$ cat config.mk
export PLATFORM = asap7
export DESIGN_NAME = inst_fetch_seq
export DESIGN_NICKNAME = d
export VERILOG_FILES = /design/src/rtl/inst_fetch_seq.sv
export SDC_FILE = /design/constraint.sdc
export NUM_CORES = 1
export LEC_CHECK = 0
export ABC_AREA = 0
export BUFFER_PORTS_ARGS = -buffer_cell BUFx2_ASAP7_75t_R
export CAP_MARGIN = 40
export CORE_ASPECT_RATIO = 0.5
export CORE_MARGIN = 2
export CORE_UTILIZATION = 36
export CORNER = WC
export DETAILED_ROUTE_END_ITERATION = 16
export SYNTH_ARGS = -nofsm -noshare
export SYNTH_HDL_FRONTEND = slang
export SYNTH_SLANG_ARGS = --single-unit
$ cat constraint.sdc
# times in ps, capacitances in fF
create_clock -name clk -period 622 [get_ports clk]
set_input_delay 124.4 -clock clk [delete_from_list [all_inputs] [get_ports clk]]
set_output_delay 124.4 -clock clk [all_outputs]
set_load 1 [all_outputs]
$ cat src/rtl/inst_fetch_seq.sv
// Instruction-fetch sequencer: drives inst_mem, registers word+PC for decode.
// Optional perf counters enabled by defining INST_FETCH_PERF_EN.
module inst_fetch_seq #(
  parameter logic [31:0] RESET_PC = 32'h0000_0000,
  parameter logic [31:0] PC_INC   = 32'd1
) (
  input  logic        clk,
  input  logic        rst,
  input  logic        fetch_en,
  output logic [31:0] imem_addr,
  input  logic [31:0] imem_data,
  input  logic        redirect,
  input  logic [31:0] redirect_pc,
  output logic [31:0] inst,
  output logic [31:0] inst_pc,
  output logic        inst_valid,
  input  logic        dec_ready
`ifdef INST_FETCH_PERF_EN
  ,
  output logic [31:0] fetch_count,
  output logic [15:0] flush_count
`endif
);

  typedef enum logic [1:0] {
    IDLE,
    RUN,
    HOLD,
    DRAIN
  } state_t;

  state_t      state;
  state_t      state_n;
  logic [31:0] pc;
  logic [31:0] pc_n;
  logic [31:0] inst_n;
  logic [31:0] inst_pc_n;
  logic        valid_n;
  logic        capture;
  logic        accept;
  logic        slot_free;

  assign imem_addr = pc;
  assign accept    = inst_valid & dec_ready;
  assign slot_free = !inst_valid | dec_ready;

  always_ff @(posedge clk) begin
    if (rst) begin
      state      <= IDLE;
      pc         <= RESET_PC;
      inst       <= '0;
      inst_pc    <= '0;
      inst_valid <= 1'b0;
    end else begin
      state      <= state_n;
      pc         <= pc_n;
      inst       <= inst_n;
      inst_pc    <= inst_pc_n;
      inst_valid <= valid_n;
    end
  end

  always_comb begin
    state_n   = state;
    pc_n      = pc;
    inst_n    = inst;
    inst_pc_n = inst_pc;
    valid_n   = inst_valid;
    capture   = 1'b0;
    if (redirect) begin
      // Flush wins over any handshake in the same cycle
      pc_n    = redirect_pc;
      valid_n = 1'b0;
      state_n = fetch_en ? RUN : IDLE;
    end else begin
      unique case (state)
        IDLE: begin
          valid_n = 1'b0;
          if (fetch_en) state_n = RUN;
        end
        RUN: begin
          capture = slot_free & fetch_en;
          if (!capture && accept) valid_n = 1'b0;
          if (!fetch_en) begin
            state_n = DRAIN;
          end else if (inst_valid && !dec_ready) begin
            state_n = HOLD;
          end
        end
        HOLD: begin
          if (dec_ready) begin
            state_n = RUN;
            capture = fetch_en;
            if (!fetch_en) valid_n = 1'b0;
          end
        end
        DRAIN: begin
          if (accept) valid_n = 1'b0;
          if (fetch_en) begin
            state_n = RUN;
          end else if (!inst_valid || accept) begin
            state_n = IDLE;
          end
        end
        default: state_n = IDLE;
      endcase
      if (capture) begin
        inst_n    = imem_data;
        inst_pc_n = pc;
        valid_n   = 1'b1;
        pc_n      = pc + PC_INC;
      end
    end
  end

`ifdef INST_FETCH_PERF_EN
  always_ff @(posedge clk) begin
    if (rst) begin
      fetch_count <= '0;
      flush_count <= '0;
    end else begin
      if (capture) fetch_count <= fetch_count + 32'd1;
      if (redirect && inst_valid) flush_count <= flush_count + 16'd1;
    end
  end
`endif

endmodule

$ cat asap7_excerpts/config.mk
# From asap7/config.mk (excerpt)
# A value set with ?= is a default, which the design's own settings replace.
export DONT_USE_CELLS          = *x1p*_ASAP7* *xp*_ASAP7*
export DONT_USE_CELLS          += SDF* ICG*
export PLACE_DENSITY ?= 0.60
export MIN_ROUTING_LAYER       ?= M2
export MIN_CLK_ROUTING_LAYER   ?= M4
export MAX_ROUTING_LAYER       ?= M7
$ cat asap7_excerpts/tech.lef
# From asap7/lef/asap7_tech_1x_201209.lef (excerpt)
LAYER M2
  TYPE ROUTING ;
  DIRECTION HORIZONTAL ;
  WIDTH 0.018 ;
  PITCH 0.045 0.036 ;
END M2
LAYER M3
  TYPE ROUTING ;
  DIRECTION VERTICAL ;
  PITCH 0.036 ;
  WIDTH 0.018 ;
END M3
LAYER M4
  TYPE ROUTING ;
  DIRECTION HORIZONTAL ;
  PITCH 0.048 ;
  WIDTH 0.024 ;
END M4
LAYER M5
  TYPE ROUTING ;
  DIRECTION VERTICAL ;
  PITCH 0.048 ;
  WIDTH 0.024 ;
END M5
LAYER M6
  TYPE ROUTING ;
  DIRECTION HORIZONTAL ;
  PITCH 0.064 ;
  WIDTH 0.032 ;
END M6
LAYER M7
  TYPE ROUTING ;
  DIRECTION VERTICAL ;
  PITCH 0.064 ;
  WIDTH 0.032 ;
  TYPE ROUTING ;
  DIRECTION VERTICAL ;
END M7
# From asap7/lef/asap7sc7p5t_28_R_1x_220121a.lef (excerpt)
SITE asap7sc7p5t
  CLASS CORE ;
  SIZE 0.054 BY 0.270 ;
END asap7sc7p5t
$ cat asap7_excerpts/setRC.tcl
# From asap7/setRC.tcl (excerpt)
# Resistance in kohm and capacitance in fF, per um of wire. Final timing uses extracted values instead.
set_layer_rc -layer M2 -resistance 4.62311E-02 -capacitance 1.84542E-01
set_layer_rc -layer M3 -resistance 3.63251E-02 -capacitance 1.53955E-01
set_layer_rc -layer M4 -resistance 2.03083E-02 -capacitance 1.89434E-01
set_layer_rc -layer M5 -resistance 1.93005E-02 -capacitance 1.71593E-01
set_layer_rc -layer M6 -resistance 1.18619E-02 -capacitance 1.76146E-01
set_layer_rc -layer M7 -resistance 1.25311E-02 -capacitance 1.47030E-01
set_wire_rc -signal -resistance 3.23151E-02 -capacitance 1.73323E-01
set_wire_rc -clock -resistance 5.13971E-02 -capacitance 1.44549E-01
$ cat asap7_excerpts/cells.lib
/* Excerpt of the cell library that the flow read, with its values unchanged. Cells: for some kinds
   of gate, the type with the most instances after synthesis of the first run. Some cells of the
   worst setup path after layout of the first run are included. Some of that path's arcs have their
   delay table, with only the index points near the path's slews and loads. The other tables are
   samples, cut to their first index points. All files have the units and conditions of the first.
   Everything else is left out. */
/* asap7/lib/NLDM/asap7sc7p5t_INVBUF_RVT_SS_nldm_220122.lib.gz */
library (asap7sc7p5t_INVBUF_RVT_SS_nldm_211120) {
  delay_model : table_lookup;
  capacitive_load_unit (1,ff);
  leakage_power_unit : "1pW";
  time_unit : "1ps";
  voltage_unit : "1V";
  input_threshold_pct_fall : 50;
  input_threshold_pct_rise : 50;
  nom_temperature : 100;
  nom_voltage : 0.63;
  output_threshold_pct_fall : 50;
  output_threshold_pct_rise : 50;
  slew_lower_threshold_pct_fall : 10;
  slew_lower_threshold_pct_rise : 10;
  slew_upper_threshold_pct_fall : 90;
  slew_upper_threshold_pct_rise : 90;
  operating_conditions (PVT_0P63V_100C) {
    process : 1;
    temperature : 100;
    voltage : 0.63;
  }
  lu_table_template (delay_template_7x7_x1) {
    variable_1 : input_net_transition;
    variable_2 : total_output_net_capacitance;
  }
  cell (BUFx2_ASAP7_75t_R) {
    area : 0.0729;
    leakage_power () {
      value : 1885.9;
    }
    pin (Y) {
      direction : output;
      function : "A";
      max_capacitance : 92.16;
    }
    pin (A) {
      direction : input;
      capacitance : 0.5065;
      rise_capacitance : 0.5065;
      fall_capacitance : 0.506375;
    }
  }
  cell (BUFx6f_ASAP7_75t_R) {
    area : 0.1458;
    pin (Y) {
      direction : output;
      function : "A";
      max_capacitance : 184.32;
      timing () {
        related_pin : "A";
        timing_sense : positive_unate;
        timing_type : combinational;
        cell_rise (delay_template_7x7_x1) {
          index_1 ("160, 320");
          index_2 ("11.52, 23.04, 46.08");
          values ( \
            "66.3618, 79.146, 104.113", \
            "84.9622, 97.9026, 122.668" \
          );
        }
      }
    }
    pin (A) {
      direction : input;
      capacitance : 1.11924;
      rise_capacitance : 1.11924;
      fall_capacitance : 1.11802;
    }
  }
  cell (INVx1_ASAP7_75t_R) {
    area : 0.04374;
    leakage_power () {
      value : 707.158;
    }
    pin (Y) {
      direction : output;
      function : "!A";
      max_capacitance : 46.08;
      timing () {
        related_pin : "A";
        timing_sense : negative_unate;
        timing_type : combinational;
        cell_fall (delay_template_7x7_x1) {
          index_1 ("40, 80, 160");
          index_2 ("1.44, 2.88, 5.76");
          values ( \
            "23.5335, 31.9242, 45.8725", \
            "32.2549, 44.0278, 61.344", \
            "43.8698, 60.0924, 84.6722" \
          );
        }
      }
    }
    pin (A) {
      direction : input;
      capacitance : 0.578766;
      rise_capacitance : 0.578766;
      fall_capacitance : 0.578112;
    }
  }
}
/* asap7/lib/NLDM/asap7sc7p5t_OA_RVT_SS_nldm_211120.lib.gz */
library (asap7sc7p5t_OA_RVT_SS_nldm_211120) {
  lu_table_template (delay_template_7x7_x1) {
    variable_1 : input_net_transition;
    variable_2 : total_output_net_capacitance;
  }
  cell (OAI21x1_ASAP7_75t_R) {
    area : 0.11664;
    pin (Y) {
      direction : output;
      function : "(!A1 * !A2) + (!B)";
      max_capacitance : 46.08;
      timing () {
        related_pin : "A2";
        timing_sense : negative_unate;
        timing_type : combinational;
        cell_rise (delay_template_7x7_x1) {
          index_1 ("20, 40");
          index_2 ("5.76, 11.52, 23.04");
          values ( \
            "51.0865, 87.5827, 160.341", \
            "56.1437, 92.663, 165.4" \
          );
        }
      }
    }
    pin (A1) {
      direction : input;
      capacitance : 1.02824;
      rise_capacitance : 1.02824;
      fall_capacitance : 1.01848;
    }
    pin (A2) {
      direction : input;
      capacitance : 0.874367;
      rise_capacitance : 0.874367;
      fall_capacitance : 0.872499;
    }
    pin (B) {
      direction : input;
      capacitance : 1.16756;
      rise_capacitance : 1.16664;
      fall_capacitance : 1.16756;
    }
  }
}
/* asap7/lib/NLDM/asap7sc7p5t_SEQ_RVT_SS_nldm_220123.lib */
library (asap7sc7p5t_SEQ_RVT_SS_nldm_220123) {
  lu_table_template (delay_template_7x7) {
    variable_1 : input_net_transition;
    variable_2 : total_output_net_capacitance;
  }
  power_lut_template (passive_power_template_7x1) {
    variable_1 : input_transition_time;
  }
  cell (DFFHQNx1_ASAP7_75t_R) {
    area : 0.2916;
    leakage_power () {
      value : 3148.24;
    }
    pin (QN) {
      direction : output;
      function : "IQN";
      max_capacitance : 46.08;
      timing () {
        related_pin : "CLK";
        timing_sense : non_unate;
        timing_type : rising_edge;
        cell_rise (delay_template_7x7) {
          index_1 ("40, 80");
          index_2 ("1.44, 2.88, 5.76, 11.52");
          values ( \
            "88.81, 101.323, 122.435, 160.434", \
            "99.1698, 111.686, 132.8, 170.79" \
          );
        }
      }
    }
    pin (CLK) {
      direction : input;
      capacitance : 0.446638;
      rise_capacitance : 0.446567;
      fall_capacitance : 0.446638;
      internal_power () {
        when : "(!D * !QN)";
        fall_power (passive_power_template_7x1) {
          index_1 ("5, 10, 20");
          values ( \
            "0.451302, 0.449199, 0.445102" \
          );
        }
      }
    }
    pin (D) {
      direction : input;
      capacitance : 0.524726;
      rise_capacitance : 0.524726;
      fall_capacitance : 0.518657;
    }
    ff (IQN,IQNN) {
      clocked_on : "CLK";
      next_state : "!D";
    }
  }
}
/* asap7/lib/NLDM/asap7sc7p5t_SIMPLE_RVT_SS_nldm_211120.lib.gz */
library (asap7sc7p5t_SIMPLE_RVT_SS_nldm_211120) {
  lu_table_template (delay_template_7x7_x1) {
    variable_1 : input_net_transition;
    variable_2 : total_output_net_capacitance;
  }
  cell (OR2x2_ASAP7_75t_R) {
    area : 0.08748;
    pin (Y) {
      direction : output;
      function : "(A) + (B)";
      max_capacitance : 92.16;
      timing () {
        related_pin : "B";
        timing_sense : positive_unate;
        timing_type : combinational;
        cell_rise (delay_template_7x7_x1) {
          index_1 ("40, 80");
          index_2 ("1.44, 2.88");
          values ( \
            "37.8395, 43.1584", \
            "48.3695, 53.9155" \
          );
        }
      }
    }
    pin (A) {
      direction : input;
      capacitance : 0.473034;
      rise_capacitance : 0.464643;
      fall_capacitance : 0.473034;
    }
    pin (B) {
      direction : input;
      capacitance : 0.486821;
      rise_capacitance : 0.486821;
      fall_capacitance : 0.485815;
    }
  }
}
# The excerpt's cells in the synthesized netlist of the first run
[synth_cell_usage]
columns = ["lib_cell", "n", "total_area_um2"]
rows = [
  ["BUFx2", 114, 8.311],
  ["INVx1", 107, 4.680],
  ["DFFHQNx1", 99, 28.868],
  ["OR2x2", 45, 3.937],
  ["OAI21x1", 10, 1.166],
  ["BUFx6f", 1, 0.146],
  ["types not in the excerpt (24)", 311, 32.688],
  ["total", 687, 79.796],
]

# Slew, load and delay along the final worst setup path of the first run
# Extracted parasitics: loads include the wires, and delays are computed at the effective capacitance, not at the whole load.
[layout_path_start]
path_kind = "reg-to-reg"
launch_clock_arrival_ps = 98.4
[layout_path_arcs]
columns = ["lib_cell", "arc", "edges", "wire_delay_in_ps", "input_slew_ps", "fanout", "output_load_fF", "cell_delay_ps", "t_out_ps"]
rows = [
  ["DFFHQNx1", "CLK -> QN", "rise -> rise", 0.0, 43.2, 6, 3.90, 109.5, 207.9],
  ["INVx1", "A -> Y", "rise -> fall", 0.2, 74.2, 7, 4.05, 48.9, 257.0],
  ["OA211x2", "B -> Y", "fall -> fall", 0.5, 58.1, 4, 2.72, 76.9, 334.4],
  ["OAI21x1", "A2 -> Y", "fall -> rise", 0.3, 31.5, 12, 12.82, 96.5, 431.3],
  ["BUFx6f", "A -> Y", "rise -> rise", 5.7, 200.6, 24, 15.81, 73.7, 510.7],
  ["OR2x2", "B -> Y", "rise -> rise", 5.8, 53.8, 1, 0.44, 37.7, 554.2],
  ["OA211x2", "B -> Y", "rise -> rise", 0.0, 11.8, 1, 0.78, 37.7, 592.0],
]
[layout_capture]
t_arrival_ps = 592.1
required_time_ps = 699.3
setup_slack_ps = 107.3

==> results of run 1 <==
## worst min-delay path by stage
stage	start	end	slack [ps]	depth (start not counted)
floorplan	imem_addr[6]$_SDFFE_PP0P_	imem_addr[6]$_SDFFE_PP0P_	131	3
global placement	inst[1]$_SDFFE_PP0P_	inst[1]$_SDFFE_PP0P_	114	2
CTS	redirect_pc[9]	imem_addr[9]$_SDFFE_PP0P_	46	2
detailed placement	inst[0]$_SDFFE_PP0P_	inst[0]$_SDFFE_PP0P_	114	2
finish	redirect_pc[9]	imem_addr[9]$_SDFFE_PP0P_	51	2
global route	redirect_pc[9]	imem_addr[9]$_SDFFE_PP0P_	42	2
## layout make-up
class | instances | share of cell area, %
Multi-Input combinational cell | 352 | 41.7
Sequential cell | 99 | 33.0
Timing Repair Buffer | 176 | 15.1
Inverter | 107 | 5.38
Tap cell | 76 | 2.53
Clock buffer | 14 | 2.18
Clock inverter | 2 | 0.167
## kinds of logic after synthesis
group | after synthesis | synth area share (%)
xor gates and xnor gates | 3 | 0.603
DFF | 99 | 36.2
buffers and inverters | 236 | 18.1
and+or+nand+nor | 204 | 24.1
AOI/OAI and AO/OA | 145 | 21.1
## sequential cells by signal, indices dropped and copies added (netlist names)
signal / cells
imem_addr: 32
state: 2
inst_valid: 1
inst_pc: 32
inst: 32
## cells in the mapped netlist, types with 9 or more instances
cell / number / area, um^2
NAND2x1: 44 / 3.85
AO32x1: 19 / 2.22
AND3x1: 15 / 1.31
OR4x1: 25 / 2.55
OR2x2: 45 / 3.94
OR3x1: 26 / 2.27
BUFx3: 12 / 1.05
OAI21x1: 10 / 1.17
OA21x2: 16 / 1.63
DFFHQNx1: 99 / 28.9
AO21x1: 9 / 0.787
OA211x2: 72 / 8.40
INVx1: 107 / 4.68
NOR2x1: 16 / 1.40
AO22x1: 9 / 1.18
BUFx2: 114 / 8.31
## worst reg2reg max path: cells and delay by family (launching register included)
family,cells,stage delay [ps]
flops,1,110
simple gates,1,44
buf+inv,2,129
compound gates,3,212
## routing by layer
layer  GRT usage (%)  vias up  part of all wire, %  wire [um]
M1                 -     2359                    -          -
M2              14.2     3190                   38        786
M3              12.8      374                   46        936
M4              2.83      129                  9.6        196
M5              2.53        0                  6.3        129
M6                 0        0                    0          0
M7                 0        -                    0          0
## where the power goes
| part | total [mW] | internal [mW] | switching, mW |
|---|---|---|---|
| combinational | 0.0519 | 0.0270 | 0.0241 |
| sequential | 0.166 | 0.158 | 0.00782 |
| clock | 0.0974 | 0.0471 | 0.0503 |
| total | 0.315 | 0.232 | 0.0822 |
## stage by stage
step | power (mW) | worst slack [ps] | std cells | cell area, um^2 | util, %
floorplan | 0.212 | 139 | 687 | 79.8 | -
global placement | 0.225 | 115 | 810 | 85.5 | 39.8
detailed placement | 0.225 | 112 | 810 | 85.5 | 39.8
CTS | 0.318 | 109 | 826 | 87.6 | 40.7
global route | 0.325 | 82.5 | 826 | 87.6 | 40.7
finish | 0.315 | 107 | 826 | 87.6 | 40.7
## layout by cell type, fill, tap and decap left out, types with 5 or more instances in the layout
master    synthesis  routed
INVx1           107     106
AO32x1           19      19
OR3x1            26      26
AND2x2            8       8
NAND2x1          44      44
DFFHQNx1         99      99
AO22x1            9       9
NOR2x1           16      16
OAI21x1          10      10
AND3x1           15      15
NOR3x1            7       7
OR4x1            25      25
BUFx2           114     171
BUFx4             0       9
AO21x1            9       9
OA21x2           16      16
OR2x2            45      45
OA211x2          72      72
AND5x1            5       5
==> qor.txt, run 1 <==
run status: completed
largest net degree at the start of global routing: 81
Synth cell types: 30
Arrival @ worst endpoint: 592 ps
DP HPWL: 1560 um
CP Buf/Inv Count: 2
Syn Inst Count: 687
placer congestion estimate: 0.553
RSZ-0062 raised after global routing: false
IO Pins: 166
Synth Flop Type: DFFHQNx1
# clock sinks: 99
reg2reg start: state[0]$_SDFFE_PP0P_
crit start category: register
chip width: 25.1 um
f_max: 1940 MHz
list of cells traversed by the critical path: INVx1 > OA211x2 > OAI21x1 > BUFx6f > OR2x2 > OA211x2
Seq/Total Area, Yosys: 36.2%
Area Overhead vs Synth: 9.72%
vias: 6052
crit-path most repeated cell: OA211x2
Final TNS setup: 0 ps
period utilization: 82.8%
Clock Latency Late Sink: 100 ps
Final nets: 814
CTS root buf: BUFx4
Critical-path top delay cell: DFFHQNx1
syn_nets: 756
Worst Hold Class: input pin to register
Rows: 38
Max H-tree Level: 3
Tmin final: 515 ps
Resize count post-CTS: 0
proportion of layout cells with a drive suffix above 1: 45.7%
VDD IR max: 1160 uV
Top delay family on crit path: compound AO/OA/AOI/OAI gates
Slew Viols, Final: 0
FFs w/ async S/R, synth: 0%
Hold Fails Final Rpt: 0
endpoints failing setup: 0
initial core utilization: 37.1%
Hold Buf Count CTS: 0
Worst-Margin Slew: 254 ps
R2R Path End: inst[10]$_SDFFE_PP0P_
FF-to-FF setup slack: 107 ps
antenna viol nets, final: 0
Worst R2R Path Depth: 6
multi-input logic area: 36.5 um^2
Relative slew margins: 20.6%
All-Layer GR Usage: 6.60%
Ys Warns: 1
worst hold slack: 51.3 ps
P_leak: 1140 nW
Pwr Density: 3600 nW/um^2
total wire length: 2050 um
syn avg cell area: 0.116 um^2
fill count: 1116
clock-pin slew on the worst setup and hold paths: 44 ps
wire per inst: 2.48 um
clk buf depth: 2
critical path class: register to register
Worst Setup End Kind: register
worst setup path startpoint: state[0]$_SDFFE_PP0P_
core area: 215 um^2
CTS Buf Count: 9
Die Ht: 14.5 um
critical path's largest stage delay: 110 ps
Via-to-Cell Ratio: 7.33
Residual DRC: 0
port bufs: 165
global-route wire length before repair: 3050 um
Worst Skew: 7.66 ps
grt ovf: 0
Crit Path Max Fanout: 24
Post CTS Setup Buffer Count: 0
Critical Path RT: 699 ps
synthesized flop and latch total: 99
ANT cells: 0
CP Capture Point: inst[10]$_SDFFE_PP0P_
cell area after synthesis: 79.8 um^2
max-cap viol count: 0
CTS tree: built
DIE AREA: 364 um^2
CP Depth: 6
sequential standard cell area: 28.9 um^2
drt initial violations: 167
drt pass-1 iters: 4
vias in the first global route: 5480
Note: power is estimated with default switching activity, not from simulation.
==> run 2: changes to the inputs <==
==> constraint.sdc (replaced) <==
# times in ps, capacitances in fF
create_clock -name clk -period 430 [get_ports clk]
set_input_delay 86 -clock clk [delete_from_list [all_inputs] [get_ports clk]]
set_output_delay 86 -clock clk [all_outputs]
set_load 1 [all_outputs]
==> qor.txt, run 2 (synthesis gave the netlist of run 1 again) <==
run status: completed (unchanged)
R2R Path End: imem_addr[27]$_SDFFE_PP0P_ (was inst[10]$_SDFFE_PP0P_)
CTS Buf Count: 9 (unchanged)
Critical Path RT: 511 ps (was 699 ps)
clock-pin slew on the worst setup and hold paths: 48 ps (was 44 ps)
vias in the first global route: 5881 (was 5480)
core area: 215 um^2 (unchanged)
Rows: 38 (unchanged)
DP HPWL: 1670 um (was 1560 um)
proportion of layout cells with a drive suffix above 1: 51.5% (was 45.7%)
total power: 0.479 mW (was 0.315 mW)
vias: 6523 (was 6052)
max-cap viol count: 0 (unchanged)
Final TNS setup: 0 ps (unchanged)
Worst Hold Depth: 2 (unchanged)
most common cell after layout, fill and taps aside: BUFx2 (unchanged)
period utilization: 99.6% (was 82.8%)
Pwr Density: 5070 nW/um^2 (was 3600 nW/um^2)
DR WL M4: 221 um (was 196 um)
Max Used Layer: M5 (unchanged)
P_leak: 1280 nW (was 1140 nW)
Die Ht: 14.5 um (unchanged)
Area Overhead vs Synth: 18.2% (was 9.72%)
DIE AREA: 364 um^2 (unchanged)
f_max: 2330 MHz (was 1940 MHz)
Via-to-Cell Ratio: 7.21 (was 7.33)
initial core utilization: 37.1% (unchanged)
Arrival @ worst endpoint: 509 ps (was 592 ps)
Worst R2R Path Depth: 6 (unchanged)
drt pass-1 iters: 4 (unchanged)
crit start category: register (unchanged)
Clock Latency Late Sink: 101 ps (was 100 ps)
Routed M3 length: 984 um (was 936 um)
Hold Fails Final Rpt: 0 (unchanged)
DP Worst Slack: -6.07 ps (was 112 ps)
global-route wire length before repair: 3250 um (was 3050 um)
Hold Startpoint: redirect_pc[10] (was redirect_pc[9])
endpoints failing setup: 0 (unchanged)
drt initial violations: 113 (was 167)
VDD IR max: 2280 uV (was 1160 uV)
grt ovf: 0 (unchanged)
FF-to-FF setup slack: 2 ps (was 107 ps)
placer congestion estimate: 0.560 (was 0.553)
Worst Setup End Kind: register (unchanged)
# clock sinks: 99 (unchanged)
WL M2: 809 um (was 786 um)
Slew Viols, Final: 0 (unchanged)
Worst-Margin Slew: 170 ps (was 254 ps)
total wire length: 2150 um (was 2050 um)
clk buf depth: 2 (unchanged)
ANT cells: 0 (unchanged)
Final nets: 893 (was 814)
Max H-tree Level: 3 (unchanged)
Worst Skew: 7.31 ps (was 7.66 ps)
critical path class: register to register (unchanged)
Relative slew margins: 46.8% (was 20.6%)
RSZ-0062 raised after global routing: true (was false)
CTS tree: built (unchanged)
chip width: 25.1 um (unchanged)
Worst Hold Class: input pin to register (unchanged)
Tmin final: 428 ps (was 515 ps)
Residual DRC: 0 (unchanged)
worst setup margin: 1.70 ps (was 107 ps)
port bufs: 165 (unchanged)
All-Layer GR Usage: 6.99% (was 6.60%)
Crit Path Max Fanout: 6 (was 24)
most frequent cells in the layout: BUFx2 (233), INVx1 (103), DFFHQNx1 (99) (was BUFx2 (171), INVx1 (106), DFFHQNx1 (99))
CTS root buf: BUFx4 (unchanged)
wire per inst: 2.38 um (was 2.48 um)
IO Pins: 166 (unchanged)
largest net degree at the start of global routing: 46 (was 81)
Post-Route Utilization: 43.9% (was 40.7%)
reg2reg start: imem_addr[13]$_SDFFE_PP0P_ (was state[0]$_SDFFE_PP0P_)
antenna viol nets, final: 0 (unchanged)
Hold Crit Endpoint: imem_addr[10]$_SDFFE_PP0P_ (was imem_addr[9]$_SDFFE_PP0P_)
run 2: cell types whose count changed in the layout (fill, tap and decap cells not counted), sizes merged:
cell | before | now
BUF | 190 | 267
INV | 109 | 111
run 2: final cells by class:
cell class | instances | area, um^2
multi-input combinational | 352 | 36.6
fill | 1100 | 121
timing repair buffer | 255 | 19.6
inverter | 107 | 4.75
clock inverter | 4 | 0.423
clock buffer | 12 | 1.91
sequential | 99 | 28.9
tap | 76 | 2.22
run 2: worst max path at each step:
stage                                          start                          to  slack, ps  depth (start not counted)
after detailed placement  imem_addr[13]$_SDFFE_PP0P_  imem_addr[19]$_SDFFE_PP0P_         -6                          6
final                     imem_addr[13]$_SDFFE_PP0P_  imem_addr[27]$_SDFFE_PP0P_          2                          6
after global placement    imem_addr[13]$_SDFFE_PP0P_  imem_addr[19]$_SDFFE_PP0P_          2                          6
after CTS                  imem_addr[9]$_SDFFE_PP0P_  imem_addr[20]$_SDFFE_PP0P_        0.1                          6
after floorplan           imem_addr[17]$_SDFFE_PP0P_  imem_addr[28]$_SDFFE_PP0P_        -26                          7
after global routing      imem_addr[13]$_SDFFE_PP0P_  imem_addr[27]$_SDFFE_PP0P_        -10                          6
run 2: per-layer routing:
| layer | vias up | global-route usage, % |
|---|---|---|
| M1 | 2517 | - |
| M2 | 3423 | 15.3 |
| M3 | 448 | 13.5 |
| M4 | 135 | 2.59 |
| M5 | 0 | 2.83 |
| M6 | 0 | 0 |
| M7 | - | 0 |
run 2: power by group:
| part | internal, mW | total [mW] | switching, mW |
|---|---|---|---|
| sequential | 0.228 | 0.235 | 0.00675 |
| clock | 0.0745 | 0.155 | 0.0803 |
| combinational | 0.0458 | 0.0888 | 0.0420 |
run 2: repair_timing:
item / CTS / global route
resized for setup: 2 / 5
pin swaps: 1 / 7
setup endpoints to repair: 5 / 42
setup buffers: 3 / 14
hold buffers: 0 / 1
cloned: 0 / 0
endpoints found under the hold margin: 0 / 1
run 2: worst max-delay path: stages, from the launching register on:
cell and delay, ps:
DFFHQNx1 101, BUFx3 40, OR4x1 62, OR4x2 86, OR3x1 59, NAND2x1 19, AO32x1 40
run 2: per-stage QoR:
step | std cells | instance area [um^2] | hold slack (ps)
detailed placement | 871 | 90.5 | 113
global route | 905 | 94.3 | 0.760
CTS | 890 | 93.0 | 4.96
finish | 905 | 94.3 | 10.3
floorplan | 687 | 79.9 | 115
global placement | 871 | 90.5 | 113
==> run 3: changes to the inputs <==
--- a/config.mk
+++ b/config.mk
@@ -6,7 +6,7 @@
 export NUM_CORES = 1
 export LEC_CHECK = 0
 export ABC_AREA = 0
-export BUFFER_PORTS_ARGS = -buffer_cell BUFx2_ASAP7_75t_R
+export BUFFER_PORTS_ARGS = -buffer_cell BUFx3_ASAP7_75t_R
 export CAP_MARGIN = 40
 export CORE_ASPECT_RATIO = 0.5
 export CORE_MARGIN = 2
==> qor.txt, run 3 (synthesis gave the netlist of run 1 again) <==
Finished Cell Area: 95.4 um^2 (was 94.3 um^2)
Hold Crit Endpoint: imem_addr[9]$_SDFFE_PP0P_ (was imem_addr[10]$_SDFFE_PP0P_)
run status: completed (unchanged)
# clock sinks: 99 (unchanged)
Area Overhead vs Synth: 19.6% (was 18.2%)
FF-to-FF setup slack: 7 ps (was 2 ps)
drt pass-1 iters: 4 (unchanged)
Worst Setup End Kind: register (unchanged)
wire per inst: 2.39 um (was 2.38 um)
Tmin final: 423 ps (was 428 ps)
f_max: 2360 MHz (was 2330 MHz)
placer congestion estimate: 0.541 (was 0.560)
core area: 215 um^2 (unchanged)
vias in the first global route: 5905 (was 5881)
port bufs: 165 (unchanged)
CTS root buf: BUFx4 (unchanged)
VDD IR max: 1880 uV (was 2280 uV)
Post-Layout Cell Count: 896 (was 905)
Clock Latency Late Sink: 100 ps (was 101 ps)
DP HPWL: 1670 um (about the same)
vias: 6402 (was 6523)
Worst R2R Path Depth: 6 (unchanged)
worst setup margin: 6.90 ps (was 1.70 ps)
IO Pins: 166 (unchanged)
ANT cells: 0 (unchanged)
Worst Hold Depth: 2 (unchanged)
reg2reg start: imem_addr[9]$_SDFFE_PP0P_ (was imem_addr[13]$_SDFFE_PP0P_)
P_leak: 1360 nW (was 1280 nW)
largest net degree at the start of global routing: 46 (unchanged)
Die Ht: 14.5 um (unchanged)
Slew Viols, Final: 0 (unchanged)
DP Worst Slack: 2.44 ps (was -6.07 ps)
crit start category: register (unchanged)
Worst Hold Class: input pin to register (unchanged)
clk buf depth: 2 (unchanged)
max-cap viol count: 0 (unchanged)
Rows: 38 (unchanged)
grt ovf: 0 (unchanged)
Critical Path RT: 526 ps (was 511 ps)
drt initial violations: 136 (was 113)
Residual DRC: 0 (unchanged)
critical path class: register to register (unchanged)
antenna viol nets, final: 0 (unchanged)
global-route wire length before repair: 3200 um (was 3250 um)
CTS tree: built (unchanged)
CTS Buf Count: 9 (unchanged)
Hold Fails Final Rpt: 0 (unchanged)
clock-pin slew on the worst setup and hold paths: 42 ps (was 48 ps)
R2R Path End: imem_addr[31]$_SDFFE_PP0P_ (was imem_addr[27]$_SDFFE_PP0P_)
Via-to-Cell Ratio: 7.15 (was 7.21)
Arrival @ worst endpoint: 519 ps (was 509 ps)
DIE AREA: 364 um^2 (unchanged)
number of placed instances, taps included: 869 (was 871)
Worst-Margin Slew: 120 ps (was 170 ps)
initial core utilization: 37.1% (unchanged)
Max H-tree Level: 3 (unchanged)
total wire length: 2140 um (was 2150 um)
period utilization: 98.4% (was 99.6%)
area post-placement: 92.6 um^2 (was 90.5 um^2)
Hold Startpoint: redirect_pc[9] (was redirect_pc[10])
endpoints failing setup: 0 (unchanged)
All-Layer GR Usage: 6.92% (was 6.99%)
most common cell after layout, fill and taps aside: BUFx3 (was BUFx2)
Worst Skew: 7.08 ps (was 7.31 ps)
Relative slew margins: 62.5% (was 46.8%)
proportion of layout cells with a drive suffix above 1: 51.0% (was 51.5%)
Crit Path Max Fanout: 4 (was 6)
Final nets: 884 (was 893)
chip width: 25.1 um (unchanged)
Pwr Density: 4880 nW/um^2 (was 5070 nW/um^2)
most frequent cells in the layout: BUFx3 (172), INVx1 (103), DFFHQNx1 (99) (was BUFx2 (233), INVx1 (103), DFFHQNx1 (99))
run 3: changes by cell type in the layout (fill, tap and decap cells not counted):
cell and change:
BUFx10 +4, OR2x6 -1, BUFx3 +162, BUFx24 -2, BUFx5 +1, BUFx6f -3
INVx3 +1, BUFx2 -168, BUFx4f -1, OR2x4 +1, INVx6 -3
run 3: worst max-delay path by stage:
stage | start | end | cells past startpoint
floorplan | imem_addr[17]$_SDFFE_PP0P_ | imem_addr[28]$_SDFFE_PP0P_ | 7
CTS | state[1]$_SDFFE_PP0P_ | inst_pc[20]$_SDFFE_PP0P_ | 8
detailed placement | imem_addr[14]$_SDFFE_PP0P_ | imem_addr[19]$_SDFFE_PP0P_ | 6
finish | imem_addr[9]$_SDFFE_PP0P_ | imem_addr[31]$_SDFFE_PP0P_ | 6
global placement | imem_addr[14]$_SDFFE_PP0P_ | imem_addr[19]$_SDFFE_PP0P_ | 6
global route | imem_addr[11]$_SDFFE_PP0P_ | imem_addr[16]$_SDFFE_PP0P_ | 7
run 3: metrics by stage:
| stage | util, % | setup TNS (ps) | hold WS, ps | total power [mW] |
|---|---|---|---|---|
| after floorplan | - | -72.2 | 115 | 0.306 |
| after global placement | 43.1 | 0 | 114 | 0.339 |
| after detailed placement | 43.1 | 0 | 114 | 0.339 |
| after CTS | 44.0 | 0 | 5.88 | 0.469 |
| after global routing | 44.4 | -0.523 | 0.698 | 0.481 |
| final | 44.4 | 0 | 11.3 | 0.466 |
run 3: per-layer routing:
metal	vias up	track usage, %	wire (um)
M1	2499	-	-
M2	3376	15.0	826
M3	378	13.3	987
M4	147	2.71	190
M5	2	2.80	136
M6	0	0	0
M7	-	0	0
run 3: cell type report:
type | instances | area [um^2]
clock buffers | 14 | 1.81
clock inverters | 2 | 0.146
fillers | 1133 | 120
inverters | 107 | 4.75
multi-input cells | 352 | 36.5
flip-flops and latches | 99 | 28.9
well taps | 76 | 2.22
repair buffers | 246 | 21.1
run 3: what timing repair did:
action / CTS / global route
hold buffers: 0 / 0
setup buffers: 0 / 11
gates resized for setup: 0 / 5
endpoints found under the setup margin: 0 / 45
run 3: power breakdown:
part           total, mW  switching [mW]  internal, mW
combinational     0.0953          0.0421        0.0521
clock              0.135          0.0716        0.0633
sequential         0.236         0.00692         0.228
total              0.466           0.121         0.344
run 3: worst max-delay path: stages (launching register included):
cell	delay, ps
DFFHQNx1	104
BUFx2	48
OR4x1	55
OR4x1	59
OR4x2	77
AND4x1	32
OR3x1	44
